--- src/rtl/obf_pkg.sv ---
// obf_pkg: shared state type, select patterns and LFSR step for obf_key_sched
package obf_pkg;
  typedef enum logic [1:0] {LOCKED, CHECK, UNLOCKED, LOCKOUT} state_t;
  localparam logic SEL_FUNC_S1 = 1'b1;
  localparam logic SEL_FUNC_S2 = 1'b0;
  localparam logic SEL_LOCK_S1 = 1'b0;
  localparam logic SEL_LOCK_S2 = 1'b1;
  localparam logic [15:0] LFSR_TAPS = 16'hB400;
  function automatic logic [15:0] lfsr_next(input logic [15:0] s);
    return (s >> 1) ^ (s[0] ? LFSR_TAPS : 16'h0000);
  endfunction
endpackage

--- src/rtl/obf_key_sched_if.sv ---
// obf_key_sched_if: valid/ready key handshake between a key source and obf_key_sched
//   key_valid/key_in : driven by master, key_ready : driven by slave
interface obf_key_sched_if #(
  parameter int KEY_W = 16
);
  logic             key_valid;
  logic [KEY_W-1:0] key_in;
  logic             key_ready;
  modport master (output key_valid, key_in, input key_ready);
  modport slave (input key_valid, key_in, output key_ready);
endinterface

--- src/rtl/obf_lfsr16.sv ---
// obf_lfsr16: free-running 16-bit Galois LFSR, x^16+x^14+x^13+x^11+1
//   clk, rst_n (async, active-low), seed (reset value, 0 maps to 1), state (current value)
module obf_lfsr16
  import obf_pkg::*;
(
  input  logic        clk,
  input  logic        rst_n,
  input  logic [15:0] seed,
  output logic [15:0] state
);
  always_ff @(posedge clk or negedge rst_n)
    if (!rst_n) state <= seed == 16'h0000 ? 16'h0001 : seed;
    else state <= lfsr_next(state);
endmodule

--- src/rtl/obf_key_sched.sv ---
// obf_key_sched: key-gated select/random controller for the obfuscated c17 core
//   clk, rst_n (async, active-low)
//   bus       : key handshake (key_valid, key_in in; key_ready out)
//   sel1/sel2/rnd : drive s1/s2/random of the obfuscated core
//   unlocked  : functional pattern active, lockout : sticky after MAX_TRIES wrong keys
//   tries     : consecutive failed attempts
//   OBF_SCRAMBLE_EN : when defined, the locked pattern is re-drawn from an LFSR
//                     every SCRAMBLE_DIV cycles instead of staying static
module obf_key_sched
  import obf_pkg::*;
#(
  parameter int               KEY_W         = 16,
  parameter logic [KEY_W-1:0] KEY_VAL       = KEY_W'(16'hA5C3),
  parameter int               RELOCK_CYCLES = 1024,
  parameter int               MAX_TRIES     = 3,
  parameter int               SCRAMBLE_DIV  = 4,
  parameter logic [15:0]      LFSR_SEED     = 16'hACE1
) (
  input  logic                           clk,
  input  logic                           rst_n,
  obf_key_sched_if.slave                 bus,
  output logic                           sel1,
  output logic                           sel2,
  output logic                           rnd,
  output logic                           unlocked,
  output logic                           lockout,
  output logic [$clog2(MAX_TRIES+1)-1:0] tries
);
  localparam int TW = $clog2(MAX_TRIES + 1);
  localparam int TMW = $clog2(RELOCK_CYCLES + 1);
  if (RELOCK_CYCLES < 2 || MAX_TRIES < 1 || SCRAMBLE_DIV < 1) begin : g_bad_params
    $error("obf_key_sched: RELOCK_CYCLES>=2, MAX_TRIES>=1, SCRAMBLE_DIV>=1 required");
  end
  state_t state, nxt;
  logic [TMW-1:0] timer;
  logic key_ok, hs, last_try, lk_s1, lk_s2, lk_r;
  // the last window cycle refuses keys so expiry always wins over a late key
  assign bus.key_ready = state == LOCKED || (state == UNLOCKED && timer != TMW'(1));
  assign hs = bus.key_valid && bus.key_ready;
  assign last_try = tries == TW'(MAX_TRIES - 1);
  always_ff @(posedge clk or negedge rst_n)
    if (!rst_n) state <= LOCKED;
    else state <= nxt;
  always_comb begin
    nxt = state;
    case (state)
      LOCKED:   nxt = bus.key_valid ? CHECK : LOCKED;
      CHECK:    nxt = key_ok ? UNLOCKED : last_try ? LOCKOUT : LOCKED;
      UNLOCKED: nxt = hs ? CHECK : timer == TMW'(1) ? LOCKED : UNLOCKED;
      default:  nxt = LOCKOUT;
    endcase
  end
`ifdef OBF_SCRAMBLE_EN
  localparam int DW = $clog2(SCRAMBLE_DIV + 1);
  logic [15:0] lfsr;
  logic [DW-1:0] div;
  logic wrap, stay;
  obf_lfsr16 u_lfsr (.clk(clk), .rst_n(rst_n), .seed(LFSR_SEED), .state(lfsr));
  assign wrap = div == DW'(SCRAMBLE_DIV - 1);
  // entering a locked state shows the static pattern; only staying there re-draws it
  assign stay = nxt == state && (state == LOCKED || state == LOCKOUT);
  always_ff @(posedge clk or negedge rst_n)
    if (!rst_n) div <= '0;
    else div <= wrap ? '0 : div + 1'b1;
  // OR-ing lfsr[0] into sel2 keeps (1,0), the functional pattern, from ever appearing
  always_comb begin
    lk_s1 = SEL_LOCK_S1;
    lk_s2 = SEL_LOCK_S2;
    lk_r = 1'b0;
    if (stay) begin
      lk_s1 = wrap ? lfsr[0] : sel1;
      lk_s2 = wrap ? lfsr[5] | lfsr[0] : sel2;
      lk_r = wrap ? lfsr[10] : rnd;
    end
  end
`else
  assign lk_s1 = SEL_LOCK_S1;
  assign lk_s2 = SEL_LOCK_S2;
  assign lk_r = 1'b0;
`endif
  always_ff @(posedge clk or negedge rst_n)
    if (!rst_n) begin
      timer <= '0;
      tries <= '0;
      key_ok <= 1'b0;
      sel1 <= SEL_LOCK_S1;
      sel2 <= SEL_LOCK_S2;
      rnd <= 1'b0;
      unlocked <= 1'b0;
      lockout <= 1'b0;
    end else begin
      if (hs) key_ok <= bus.key_in == KEY_VAL;
      if (state == CHECK) begin
        tries <= key_ok ? '0 : tries == TW'(MAX_TRIES) ? tries : tries + 1'b1;
        if (key_ok) timer <= TMW'(RELOCK_CYCLES);
      end else if (state == UNLOCKED) timer <= timer - 1'b1;
      sel1 <= nxt == UNLOCKED ? SEL_FUNC_S1 : nxt == CHECK ? sel1 : lk_s1;
      sel2 <= nxt == UNLOCKED ? SEL_FUNC_S2 : nxt == CHECK ? sel2 : lk_s2;
      rnd <= nxt == UNLOCKED ? 1'b1 : nxt == CHECK ? rnd : lk_r;
      unlocked <= nxt == UNLOCKED ? 1'b1 : nxt == CHECK ? unlocked : 1'b0;
      lockout <= nxt == LOCKOUT;
    end
endmodule

--- src/flat_wrapper.sv ---
// flat-port wrapper written by rule: the top's interface ports become plain ports
module obf_key_sched_flat import obf_pkg::*;
#(
  parameter int               KEY_W         = 16,
  parameter logic [KEY_W-1:0] KEY_VAL       = KEY_W'(16'hA5C3),
  parameter int               RELOCK_CYCLES = 1024,
  parameter int               MAX_TRIES     = 3,
  parameter int               SCRAMBLE_DIV  = 4,
  parameter logic [15:0]      LFSR_SEED     = 16'hACE1
)
  (clk, rst_n, sel1, sel2, rnd, unlocked, lockout, tries, bus_key_valid, bus_key_in, bus_key_ready);
  obf_key_sched_if #(.KEY_W(KEY_W)) bus_i ();
  input  logic clk;
  input  logic rst_n;
  output logic sel1;
  output logic sel2;
  output logic rnd;
  output logic unlocked;
  output logic lockout;
  output logic [$clog2(MAX_TRIES+1)-1:0] tries;
  input wire logic [$bits(bus_i.key_valid)-1:0] bus_key_valid;
  input wire logic [$bits(bus_i.key_in)-1:0] bus_key_in;
  output wire logic [$bits(bus_i.key_ready)-1:0] bus_key_ready;
  assign bus_i.key_valid = bus_key_valid;
  assign bus_i.key_in = bus_key_in;
  assign bus_key_ready = bus_i.key_ready;
  obf_key_sched #(.KEY_W(KEY_W), .KEY_VAL(KEY_VAL), .RELOCK_CYCLES(RELOCK_CYCLES), .MAX_TRIES(MAX_TRIES), .SCRAMBLE_DIV(SCRAMBLE_DIV), .LFSR_SEED(LFSR_SEED)) u_core (.clk(clk), .rst_n(rst_n), .bus(bus_i), .sel1(sel1), .sel2(sel2), .rnd(rnd), .unlocked(unlocked), .lockout(lockout), .tries(tries));
endmodule
--- config.mk ---
export PLATFORM = ihp-sg13g2
export DESIGN_NAME = obf_key_sched_flat
export DESIGN_NICKNAME = d
export VERILOG_FILES = /design/src/rtl/obf_pkg.sv /design/src/rtl/obf_key_sched_if.sv /design/src/rtl/obf_lfsr16.sv /design/src/rtl/obf_key_sched.sv /design/src/flat_wrapper.sv
export SDC_FILE = /design/constraint.sdc
export NUM_CORES = 1
export LEC_CHECK = 0
export BUFFER_PORTS_ARGS = -buffer_cell sg13g2_buf_2
export CAP_MARGIN = 40
export CORE_UTILIZATION = 35
export CTS_CLUSTER_SIZE = 5
export DETAILED_ROUTE_END_ITERATION = 10
export SLEW_MARGIN = 5
export SYNTH_ARGS = -nofsm -noshare
export SYNTH_HDL_FRONTEND = slang
export SYNTH_SLANG_ARGS = --single-unit
export TNS_END_PERCENT = 50
--- constraint.sdc ---
create_clock -name clk -period 1.2 [get_ports clk]
set_input_delay 0.24 -clock clk [delete_from_list [all_inputs] [get_ports clk]]
set_output_delay 0.24 -clock clk [all_outputs]
set_load 0.02 [all_outputs]
* Yosys cells after proc, flatten, opt, wreduce, memory -nomap -nowiden
Cells that the tools add are included.
** Operators by class
- Add/subtract/negate cells :: 2
- $mul :: 0
- Div/mod/pow operators :: 0
- Magnitude comparators :: 0
- Equality and inequality tests :: 13
- Shift operators :: 0
- Multiplexer cells :: 15
- Bitwise operators :: 0
- Reduce and logical (&&, ||, !) cells :: 7
** Operator list (number)
- $mux W11 :: 3
- $eq A16 B16 Y1 const B :: 1
- $mux W2 :: 6
- $eq A11 B1 Y1 const B :: 1
- $ne A11 B1 Y1 const B :: 1
- $sub A11 B1 Y11 const B :: 1
- $eq A2 B2 Y1 const B :: 5
- $ne A2 B1 Y1 const B :: 3
- $pmux W2 S3 :: 1
- $mux W1 :: 5
- $eq A2 B1 Y1 const B :: 2
- $reduce_and A2 Y1 :: 2
- $add A2 B1 Y2 const B :: 1
- $logic_and A1 B1 Y1 :: 2
- $logic_not A2 Y1 :: 1
- $reduce_bool A2 Y1 :: 1
- $logic_or A1 B1 Y1 :: 1
** Storage, ports and cells
- Register bits after elaboration :: 19
- Bits in latches :: 0
- Bits in writable memories :: 0
- Memory bits (read-only) :: 0
- Input bits :: 19
- Output and inout port bits :: 8
- Memories kept :: 0

* Logic depth before layout (Yosys ltp)
Gate-level depths: netlist of run 1.
- Depth in word-level cells :: 9
- Mapped depth :: 5

* Worst setup path after synthesis of run 1
OpenSTA, ideal clock, no wires.
- Kind :: register -> output
- Start point :: reg u_core.timer[7]
- End point :: out bus_key_ready
- Arrival time :: 0.813 ns
- Required time :: 0.960 ns
- Path slack :: 0.147 ns
- Cell stages (with the launch flop) :: 4
- Path buffers :: 0
- Cell sequence :: dfrbpq_1 nor4_1 and4_1 a21oi_1
** On the way
- Longest elaborated chain between the ends :: 3
** Ends and longest elaborated chain
- from (decl) :: RTL line obf_key_sched.sv:35 : logic [TMW-1:0] timer;
- from (signal assigned) :: RTL line obf_key_sched.sv:95 : if (key_ok) timer <= TMW'(RELOCK_CYCLES);
- from (signal assigned) :: RTL line obf_key_sched.sv:96 : end else if (state == UNLOCKED) timer <= timer - 1'b1;
- $ne A11 B1 Y1 :: RTL line obf_key_sched.sv:38 : assign bus.key_ready = state == LOCKED || (state == UNLOCKED && timer != TMW'(1));
- $logic_and A1 B1 Y1 :: RTL line obf_key_sched.sv:38
- $logic_or A1 B1 Y1 :: RTL line obf_key_sched.sv:38
- to (decl) :: RTL line flat_wrapper.sv:23 : output wire logic [$bits(bus_i.key_ready)-1:0] bus_key_ready;
Every way passes these cells.

* Final worst setup path of run 1
- Start point :: reg u_core.timer[5]
- End point :: out bus_key_ready
Same word-level chain as after synthesis.

==> results of run 1 <==
worst max-delay path, delay by kind of cell (launching register included):
kind / cells / cell delay, ns
flops: 1 / 0.19
compound gates: 1 / 0.08
buf+inv: 1 / 0.09
simple gates: 2 / 0.39
final cells by class:
cell class,instances,area (sq um)
timing repair buffer,40,354
inverter,9,49.0
clock buffer,5,72.6
sequential,19,940
multi-input combinational,87,862
fill,331,2960
clock inverter,1,5.44
power by group:
part | internal (W) | switching (W)
clock network | 0.000155 | 0.000140
registers | 0.000841 | 0
logic | 0.0000185 | 0.0000159
worst paths after layout:
| path | endpoint | slack (ns) | depth (start not counted) |
|---|---|---|---|
| max in group asynchronous | u_core.timer[2] | 0.65 | 2 |
| min reg2reg | u_core.timer[5] | 0.31 | 2 |
| min in group clk | u_core.rnd | 0.29 | 3 |
| min | u_core.timer[10] | 0.26 | 1 |
| max | bus_key_ready | 0.02 | 4 |
| max reg2reg | u_core.timer[7] | 0.07 | 6 |
flip-flops by register name (all words and copies together), names as in the netlist:
register and cells:
u_core.key_ok 1, u_core.sel2 1, u_core.lockout 1, u_core.state 2
u_core.timer 11, u_core.tries 2, u_core.rnd 1
synth_stat cells (3+ instances only):
cell	number
nand2_1	12
nor3_1	3
nand4_1	3
nor4_1	4
buf_1	4
mux2_1	3
or2_1	3
inv_1	9
dfrbpq_1	19
a21oi_1	13
o21ai_1	14
nor2b_1	3
nor2_1	10
nand3_1	5
kinds of logic (layout without fill, tap and decap cells):
logic type	after synthesis	after routing
AOI/OAI and AO/OA	32	32
DFF	19	19
and+or+nand+nor	52	52
muxes	3	3
buffers and inverters	15	55
per-layer routing:
metal   up-vias  wire (um)  share of wire, %
Metal2      460       2400                62
Metal1      520          -                 -
Metal5        -          0                 0
Metal4        0         84               2.2
Metal3       30       1380                36
stage by stage:
step	cells	worst slack [ns]	setup TNS, ns	utilization (%)	hold WS [ns]
after floorplan	121	0.147	0	-	0.285
after global placement	152	0.156	0	40.8	0.304
after detailed placement	152	0.123	0	40.8	0.306
after CTS	160	0.00119	0	42.9	0.259
after global routing	161	-0.0374	-0.0374	43.6	0.256
final	161	0.0208	0	43.6	0.262
repair_timing:
action                     in CTS  in global routing
gates resized for setup         4                  6
pin swaps                       2                  3
setup endpoints to repair       1                  3
setup buffers                   2                  1
==> impl_metrics.env, run 1 <==
export IMPL_n_tap_cell=0
export IMPL_num_antenna_cells=0
export IMPL_clockBufferDepth=2
export IMPL_drc=0
export IMPL_drtIter0Drc=69
export IMPL_cpPeakStageDelay_ns=0.21
export IMPL_design_area_sq_um=2280
export IMPL_crit_path_start_kind="flop"
export IMPL_rsz0062_at_grt="yes"
export IMPL_cts_buffers_inserted=5
export IMPL_leakage_nw=193
export IMPL_final_cell_mix="buf_2, o21ai_1, dfrbpq_1"
export IMPL_firstDrtPassIters=4
export IMPL_io_pins=27
export IMPL_final_common_cell="buf_2"
export IMPL_synthesis_area_sq_um=1890
export IMPL_busiest_layer="Metal2"
export IMPL_drv_fanout=0
export IMPL_p_total_w=0.00117
export IMPL_period_needed_ns=1.18
export IMPL_synth_comb_area_leader="simple AND/OR/NAND/NOR gates"
export IMPL_drive_above_1_share_pct=26.1
export IMPL_num_vias=1010
export IMPL_antenna_found_initial=0
export IMPL_yosys_area_share_simple_pct=25.5
export IMPL_avgSynthCellArea_sq_um=15.6
export IMPL_ant_nets=0
export IMPL_die_w_um=108
export IMPL_synth_cell_types=26
export IMPL_synth_compound_area_share_pct=16.2
export IMPL_crit_required_ns=0.96
export IMPL_status="completed"
export IMPL_port_buffers=26
export IMPL_grt_usage_pct=4.74
export IMPL_syn_num_nets=140
export IMPL_grt_ovfl_total=0
export IMPL_crit_start="u_core.timer[5]"
export IMPL_clkTransAtPathRegs_ns=0.04
export IMPL_rows=19
export IMPL_hpwl_mm=3.02
export IMPL_grt_pass1_wl_mm=6.19
export IMPL_hold_violations=0
export IMPL_worstMarginPinSlew_ns=0.302
export IMPL_vias_per_cell=6.27
export IMPL_yosysWarnings=1
export IMPL_clock_sinks=19
export IMPL_routed_wl_mm=3.86
export IMPL_yosys_area_top_type="dfrbpq_1"
export IMPL_synth_area_leaders="dfrbpq_1, o21ai_1, a21oi_1"
export IMPL_gp_congestion=0.488
export IMPL_netlist_area_leader_share_pct=49.3
export IMPL_final_nets=181
export IMPL_period_share_pct=98.3
export IMPL_grt_use_metal3_pct=5.94
export IMPL_slew_violations=0
export IMPL_hold_class="in -> async"
export IMPL_die_y_um=108
export IMPL_crit_chain="nor4_2, and4_1, a21oi_2, buf_8"
export IMPL_placed_area_sq_um=2140
export IMPL_die_area_sq_um=11800
export IMPL_cts_tree="built"
export IMPL_slowest_stage="and4_1"
export IMPL_max_cap_violations=0
export IMPL_finalClockSkew_ns=0.00359
export IMPL_h_tree_depth=2
export IMPL_yosysSeqAreaShare_pct=49.3
export IMPL_clock_latency_ns=0.19
export IMPL_crit_fanout=2
export IMPL_grt_max_degree=9
export IMPL_synthCells=121
export IMPL_crit_arrival_ns=0.94
export IMPL_use_metal2_pct=14.2
export IMPL_core_area_sq_um=5240
export IMPL_ir_drop_mv=2.65
export IMPL_power_density_nw_per_um2=513
export IMPL_use_metal4_pct=0
export IMPL_initial_core_util_pct=36.0
export IMPL_cts_root_buffer="buf_4"
export IMPL_endpoint_kind="output port"
export IMPL_syn2layout_area_growth_pct=20.8
export IMPL_wl_per_cell_um=24.0
export IMPL_finalSetupViolCount=0
export IMPL_ctsHoldBuffers=0
export IMPL_grt_pass1_vias=1018
export IMPL_critPathKind="reg -> out"
export IMPL_reg2reg_from="u_core.timer[5]"
export IMPL_synthXorXnorAreaFrac_pct=0
export IMPL_max_freq_mhz=848
export IMPL_synth_mux_area_share_pct=2.88
export IMPL_ys_ff_latch=19
export IMPL_slew_headroom_pct=87.9
export IMPL_synth_flop_cell="dfrbpq_1"
Power figures use the tool's default switching activity.
==> inputs of run 2 (changes only) <==
--- a/config.mk
+++ b/config.mk
@@ -7,7 +7,9 @@
 export LEC_CHECK = 0
 export BUFFER_PORTS_ARGS = -buffer_cell sg13g2_buf_2
 export CAP_MARGIN = 40
+export CORE_MARGIN = 17
 export CORE_UTILIZATION = 35
+export CTS_BUF_LIST = sg13g2_buf_8
 export CTS_CLUSTER_SIZE = 5
 export DETAILED_ROUTE_END_ITERATION = 10
 export SLEW_MARGIN = 5
==> run 2 against run 1 <==
Flip-flop and latch count stayed put. Total power increased by 15%. Critical endpoint unchanged. Largest cell class unchanged. Critical path depth stayed put. Clock skew decreased by 0.0012 ns. Highest routed layer unchanged. Sequential power hardly changed. Combinational power decreased by 1%.
==> impl_metrics.env, run 2 (synthesis gave the netlist of run 1 again) <==
export IMPL_drive_above_1_share_pct=23.4
export IMPL_port_buffers=26
export IMPL_wl_per_cell_um=23.7
export IMPL_slowest_stage="and4_1"
export IMPL_endpoint_kind="output port"
export IMPL_cts_tree="built"
export IMPL_clkTransAtPathRegs_ns=0.03
export IMPL_ctsHoldBuffers=0
export IMPL_n_tap_cell=0
export IMPL_final_common_cell="buf_2"
export IMPL_crit_required_ns=0.96
export IMPL_grt_max_degree=9
export IMPL_rows=18
export IMPL_finalSetupViolCount=0
export IMPL_timing_hold_ws_ns=0.313
export IMPL_cts_buffers_inserted=5
export IMPL_clock_sinks=19
export IMPL_crit_chain="nor4_2, and4_1, a21oi_2, buf_8"
export IMPL_power_density_nw_per_um2=589
export IMPL_grt_pass1_wl_mm=6.15
export IMPL_critPathKind="reg -> out"
export IMPL_routed_wl_mm=3.75
export IMPL_vias_per_cell=6.23
export IMPL_firstDrtPassIters=4
export IMPL_crit_fanout=3
export IMPL_crit_path_start_kind="flop"
export IMPL_syn2layout_area_growth_pct=21.5
export IMPL_largest_register="u_core.timer"
export IMPL_cts_root_buffer="buf_8"
export IMPL_status="completed"
export IMPL_initial_core_util_pct=38.0
export IMPL_drv_fanout=0
export IMPL_largest_register_ffs=11
export IMPL_num_antenna_cells=0
export IMPL_leakage_nw=177
export IMPL_crit_arrival_ns=0.91
export IMPL_core_area_sq_um=4960
export IMPL_finalClockSkew_ns=0.00238
export IMPL_hold_class="in -> async"
export IMPL_max_freq_mhz=869
export IMPL_grt_usage_pct=5.06
export IMPL_max_cap_violations=0
export IMPL_hpwl_mm=2.95
export IMPL_h_tree_depth=2
export IMPL_grt_ovfl_total=0
export IMPL_rr_worst_depth=5
export IMPL_final_nets=178
export IMPL_slew_violations=0
export IMPL_grt_pass1_vias=977
export IMPL_drtIter0Drc=60
export IMPL_period_share_pct=95.9
export IMPL_hold_violations=0
export IMPL_clock_latency_ns=0.14
export IMPL_ir_drop_mv=2.04
export IMPL_gp_congestion=0.452
export IMPL_die_area_sq_um=11500
export IMPL_num_vias=985
export IMPL_ant_nets=0
export IMPL_period_needed_ns=1.15
export IMPL_p_total_w=0.00135
export IMPL_final_cell_mix="buf_2, dfrbpq_1, o21ai_1"
export IMPL_clockBufferDepth=2
export IMPL_top_regs="u_core.timer x11, u_core.state x2, u_core.tries x2"
export IMPL_rsz0062_at_grt="yes"
export IMPL_drc=0
export IMPL_cpPeakStageDelay_ns=0.22
export IMPL_antenna_found_initial=0
export IMPL_worstMarginPinSlew_ns=0.353
export IMPL_die_w_um=107
export IMPL_die_y_um=107
export IMPL_io_pins=27
export IMPL_slew_headroom_pct=85.9
-- run 2: report_power, final --
part / internal [W] / switching, W / total [W]
clock network: 0.000309 / 0.000166 / 0.000475
registers: 0.000843 / 0 / 0.000843
logic: 0.0000185 / 0.0000154 / 0.0000340
total: 0.00117 / 0.000181 / 0.00135
-- run 2: worst paths after layout --
| check | from | slack [ns] | end |
|---|---|---|---|
| setup / recovery | u_core.timer[5] | 0.05 | bus_key_ready |
| hold / removal | rst_n | 0.31 | u_core.key_ok |
| setup reg to reg | u_core.timer[5] | 0.12 | u_core.key_ok |
| hold reg to reg | u_core.tries[1] | 0.31 | u_core.tries[1] |
| max in group asynchronous | rst_n | 0.58 | u_core.timer[2] |
| min in group clk | u_core.tries[1] | 0.31 | u_core.tries[1] |
-- run 2: area by class of cell --
type	instances	area [sq um]
fillers	307	2670
flip-flops and latches	19	934
multi-input cells	87	858
repair buffers	37	330
clock buffers	5	118
inverters	9	49.0
clock inverters	1	5.44
-- run 2: per-stage QoR --
step                area, sq um  cells  setup WS [ns]  utilization, %  setup TNS [ns]
detailed placement         2130    151          0.118            42.9               0
global route               2300    158        -0.0217            46.2         -0.0217
finish                     2300    158         0.0487            46.2               0
floorplan                  1890    121          0.147               -               0
CTS                        2260    157         0.0178            45.6               0
global placement           2130    151          0.141            42.9               0
-- run 2: critical path: cells and delay by family (launching register included) --
family	cells	cell delay [ns]
AOI/OAI and AO/OA	1	0.09
and+or+nand+nor	2	0.41
DFF	1	0.18
buffers and inverters	1	0.10
-- run 2: timing repair --
action | in CTS | in global routing
resized for setup | 1 | 4
setup buffers | 0 | 1
cloned | 0 | 0
pin swaps | 1 | 3
setup endpoints to repair | 1 | 1
-- run 2: per-layer routing --
metal	vias up	track usage (%)	share of wire [%]	wire length, um
Metal5	-	0	0	0
Metal3	14	6.72	38	1420
Metal2	460	14.5	61	2290
Metal1	511	-	-	-
Metal4	0	0	1.0	38
==> inputs of run 3 (changes only) <==
--- a/config.mk
+++ b/config.mk
@@ -12,6 +12,7 @@
 export CTS_BUF_LIST = sg13g2_buf_8
 export CTS_CLUSTER_SIZE = 5
 export DETAILED_ROUTE_END_ITERATION = 10
+export PLACE_DENSITY = 0.53
 export SLEW_MARGIN = 5
 export SYNTH_ARGS = -nofsm -noshare
 export SYNTH_HDL_FRONTEND = slang
==> constraint.sdc (replaced) <==
create_clock -name clk -period 1.5 [get_ports clk]
set_input_delay 0.3 -clock clk [delete_from_list [all_inputs] [get_ports clk]]
set_output_delay 0.3 -clock clk [all_outputs]
set_load 0.02 [all_outputs]
==> run 3 against run 2 <==
Combinational power fell by 21%. Global-route usage fell by 0.16 points. Sequential power fell by 20%. Count of clock-buffer cells in the layout did not move. Wire length fell by 3.2%. Clock skew barely moved. Die area did not move. Total power fell by 20%. Utilization fell by 1.1 points. First-iteration DRC count fell by 15%. Hold slack improved by 0.0052 ns. Clock power fell by 20%. Critical endpoint unchanged.
==> impl_metrics.env, run 3 (synthesis gave the netlist of run 1 again) <==
export IMPL_period_share_pct=86.3
export IMPL_largest_register="u_core.timer"
export IMPL_initial_core_util_pct=38.0
export IMPL_h_tree_depth=2
export IMPL_finalSetupViolCount=0
export IMPL_routed_wl_mm=3.63
export IMPL_antenna_found_initial=0
export IMPL_ctsResizeCount=0
export IMPL_cpPeakStageDelay_ns=0.24
export IMPL_clock_latency_ns=0.14
export IMPL_worstMarginPinSlew_ns=0.296
export IMPL_drv_fanout=0
export IMPL_drive_above_1_share_pct=21.3
export IMPL_n_tap_cell=0
export IMPL_grt_pass1_wl_mm=5.91
export IMPL_vias_per_cell=6.18
export IMPL_tns_ns=0
export IMPL_num_antenna_cells=0
export IMPL_firstDrtPassIters=4
export IMPL_cts_tree="built"
export IMPL_finalClockSkew_ns=0.00287
export IMPL_grt_usage_pct=4.91
export IMPL_timing_hold_ws_ns=0.318
export IMPL_final_cell_mix="buf_2, dfrbpq_1, o21ai_1"
export IMPL_power_frac_clock_pct=35.2
export IMPL_final_nets=175
export IMPL_drc=0
export IMPL_slew_headroom_pct=88.2
export IMPL_grt_max_degree=9
export IMPL_ir_drop_mv=2.47
export IMPL_syn2layout_area_growth_pct=18.5
export IMPL_crit_fanout=5
export IMPL_power_density_nw_per_um2=483
export IMPL_max_cap_violations=0
export IMPL_hpwl_mm=2.88
export IMPL_power_frac_comb_pct=2.5
export IMPL_power_switching_w=0.000146
export IMPL_crit_chain="nor4_1, and4_1, a21oi_1, buf_2"
export IMPL_cts_root_buffer="buf_8"
export IMPL_hold_violations=0
export IMPL_p_int_w=0.000936
export IMPL_num_vias=958
export IMPL_slowest_stage="and4_1"
export IMPL_crit_required_ns=1.20
export IMPL_slew_violations=0
export IMPL_clockBufferDepth=2
export IMPL_die_y_um=107
export IMPL_p_total_w=0.00108
export IMPL_period_needed_ns=1.29
export IMPL_drtIter0Drc=51
export IMPL_die_area_sq_um=11500
export IMPL_rrSetupSlack_ns=0.39
export IMPL_endpoint_kind="output port"
export IMPL_critPathKind="reg -> out"
export IMPL_io_pins=27
export IMPL_largest_register_ffs=11
export IMPL_crit_arrival_ns=0.99
export IMPL_ant_nets=0
export IMPL_postCtsSetupBuffers=0
export IMPL_top_regs="u_core.timer x11, u_core.state x2, u_core.tries x2"
export IMPL_status="completed"
export IMPL_p_sw_share_pct=13.5
export IMPL_rsz0062_at_grt="no"
export IMPL_core_area_sq_um=4960
export IMPL_final_common_cell="buf_2"
export IMPL_clock_sinks=19
export IMPL_cts_buffers_inserted=5
export IMPL_clkTransAtPathRegs_ns=0.03
export IMPL_wl_per_cell_um=23.4
export IMPL_grt_pass1_vias=1002
export IMPL_power_frac_seq_pct=62.3
export IMPL_die_w_um=107
export IMPL_hold_class="reg -> reg"
export IMPL_crit_path_start_kind="flop"
export IMPL_ctsHoldBuffers=0
export IMPL_rows=18
export IMPL_gp_congestion=0.598
export IMPL_grt_ovfl_total=0
export IMPL_port_buffers=26
export IMPL_max_freq_mhz=773
export IMPL_leakage_nw=180
run 3: changes by cell type in the layout (fill, tap and decap cells not counted), sizes merged:
cell,before,now
buf,42,39
run 3: per-layer routing:
layer   GRT usage (%)  vias up  wire [um]
Metal5              0        -          0
Metal1              -      510          -
Metal2           11.2      441       1710
Metal3           8.73        7       1880
Metal4              0        0         44
run 3: final cells by class:
type                    instances  area [sq um]
fillers                       308          2730
flip-flops and latches         19           931
multi-input cells              87           842
repair buffers                 34           294
clock buffers                   5           118
clock inverters                 1          5.44
inverters                       9          49.0
run 3: final timing paths:
path                                  from               to  cells past startpoint
max in group asynchronous            rst_n  u_core.timer[0]                      2
min in group asynchronous            rst_n  u_core.timer[9]                      1
hold / removal             u_core.timer[5]  u_core.timer[5]                      2
setup reg to reg           u_core.timer[7]    u_core.key_ok                      5
hold reg to reg            u_core.timer[5]  u_core.timer[5]                      2
setup / recovery           u_core.timer[7]    bus_key_ready                      4
run 3: per-stage QoR:
step / instance area (sq um) / setup slack, ns / instances / utilization [%]
6_report: 2240 / 0.206 / 155 / 45.1
5_1_grt: 2240 / 0.113 / 155 / 45.1
3_5_place_dp: 2120 / 0.324 / 149 / 42.6
3_3_place_gp: 2120 / 0.362 / 149 / 42.6
4_1_cts: 2240 / 0.168 / 155 / 45.1
2_1_floorplan: 1890 / 0.387 / 121 / -
run 3: critical path, delay by kind of cell, from the launching register on:
kind            cells  cell delay (ns)
simple gates        2             0.46
flops               1             0.20
buf+inv             1             0.11
compound gates      1             0.08
run 3: power by group through the flow:
stage / logic [W] / registers [W] / clock network, W
6_report: 0.0000268 / 0.000674 / 0.000381
5_1_grt: 0.0000292 / 0.000674 / 0.000415
4_1_cts: 0.0000270 / 0.000674 / 0.000390
3_5_place_dp: 0.0000269 / 0.000680 / 0
3_3_place_gp: 0.0000264 / 0.000680 / 0
2_1_floorplan: 0.00000309 / 0.000680 / 0
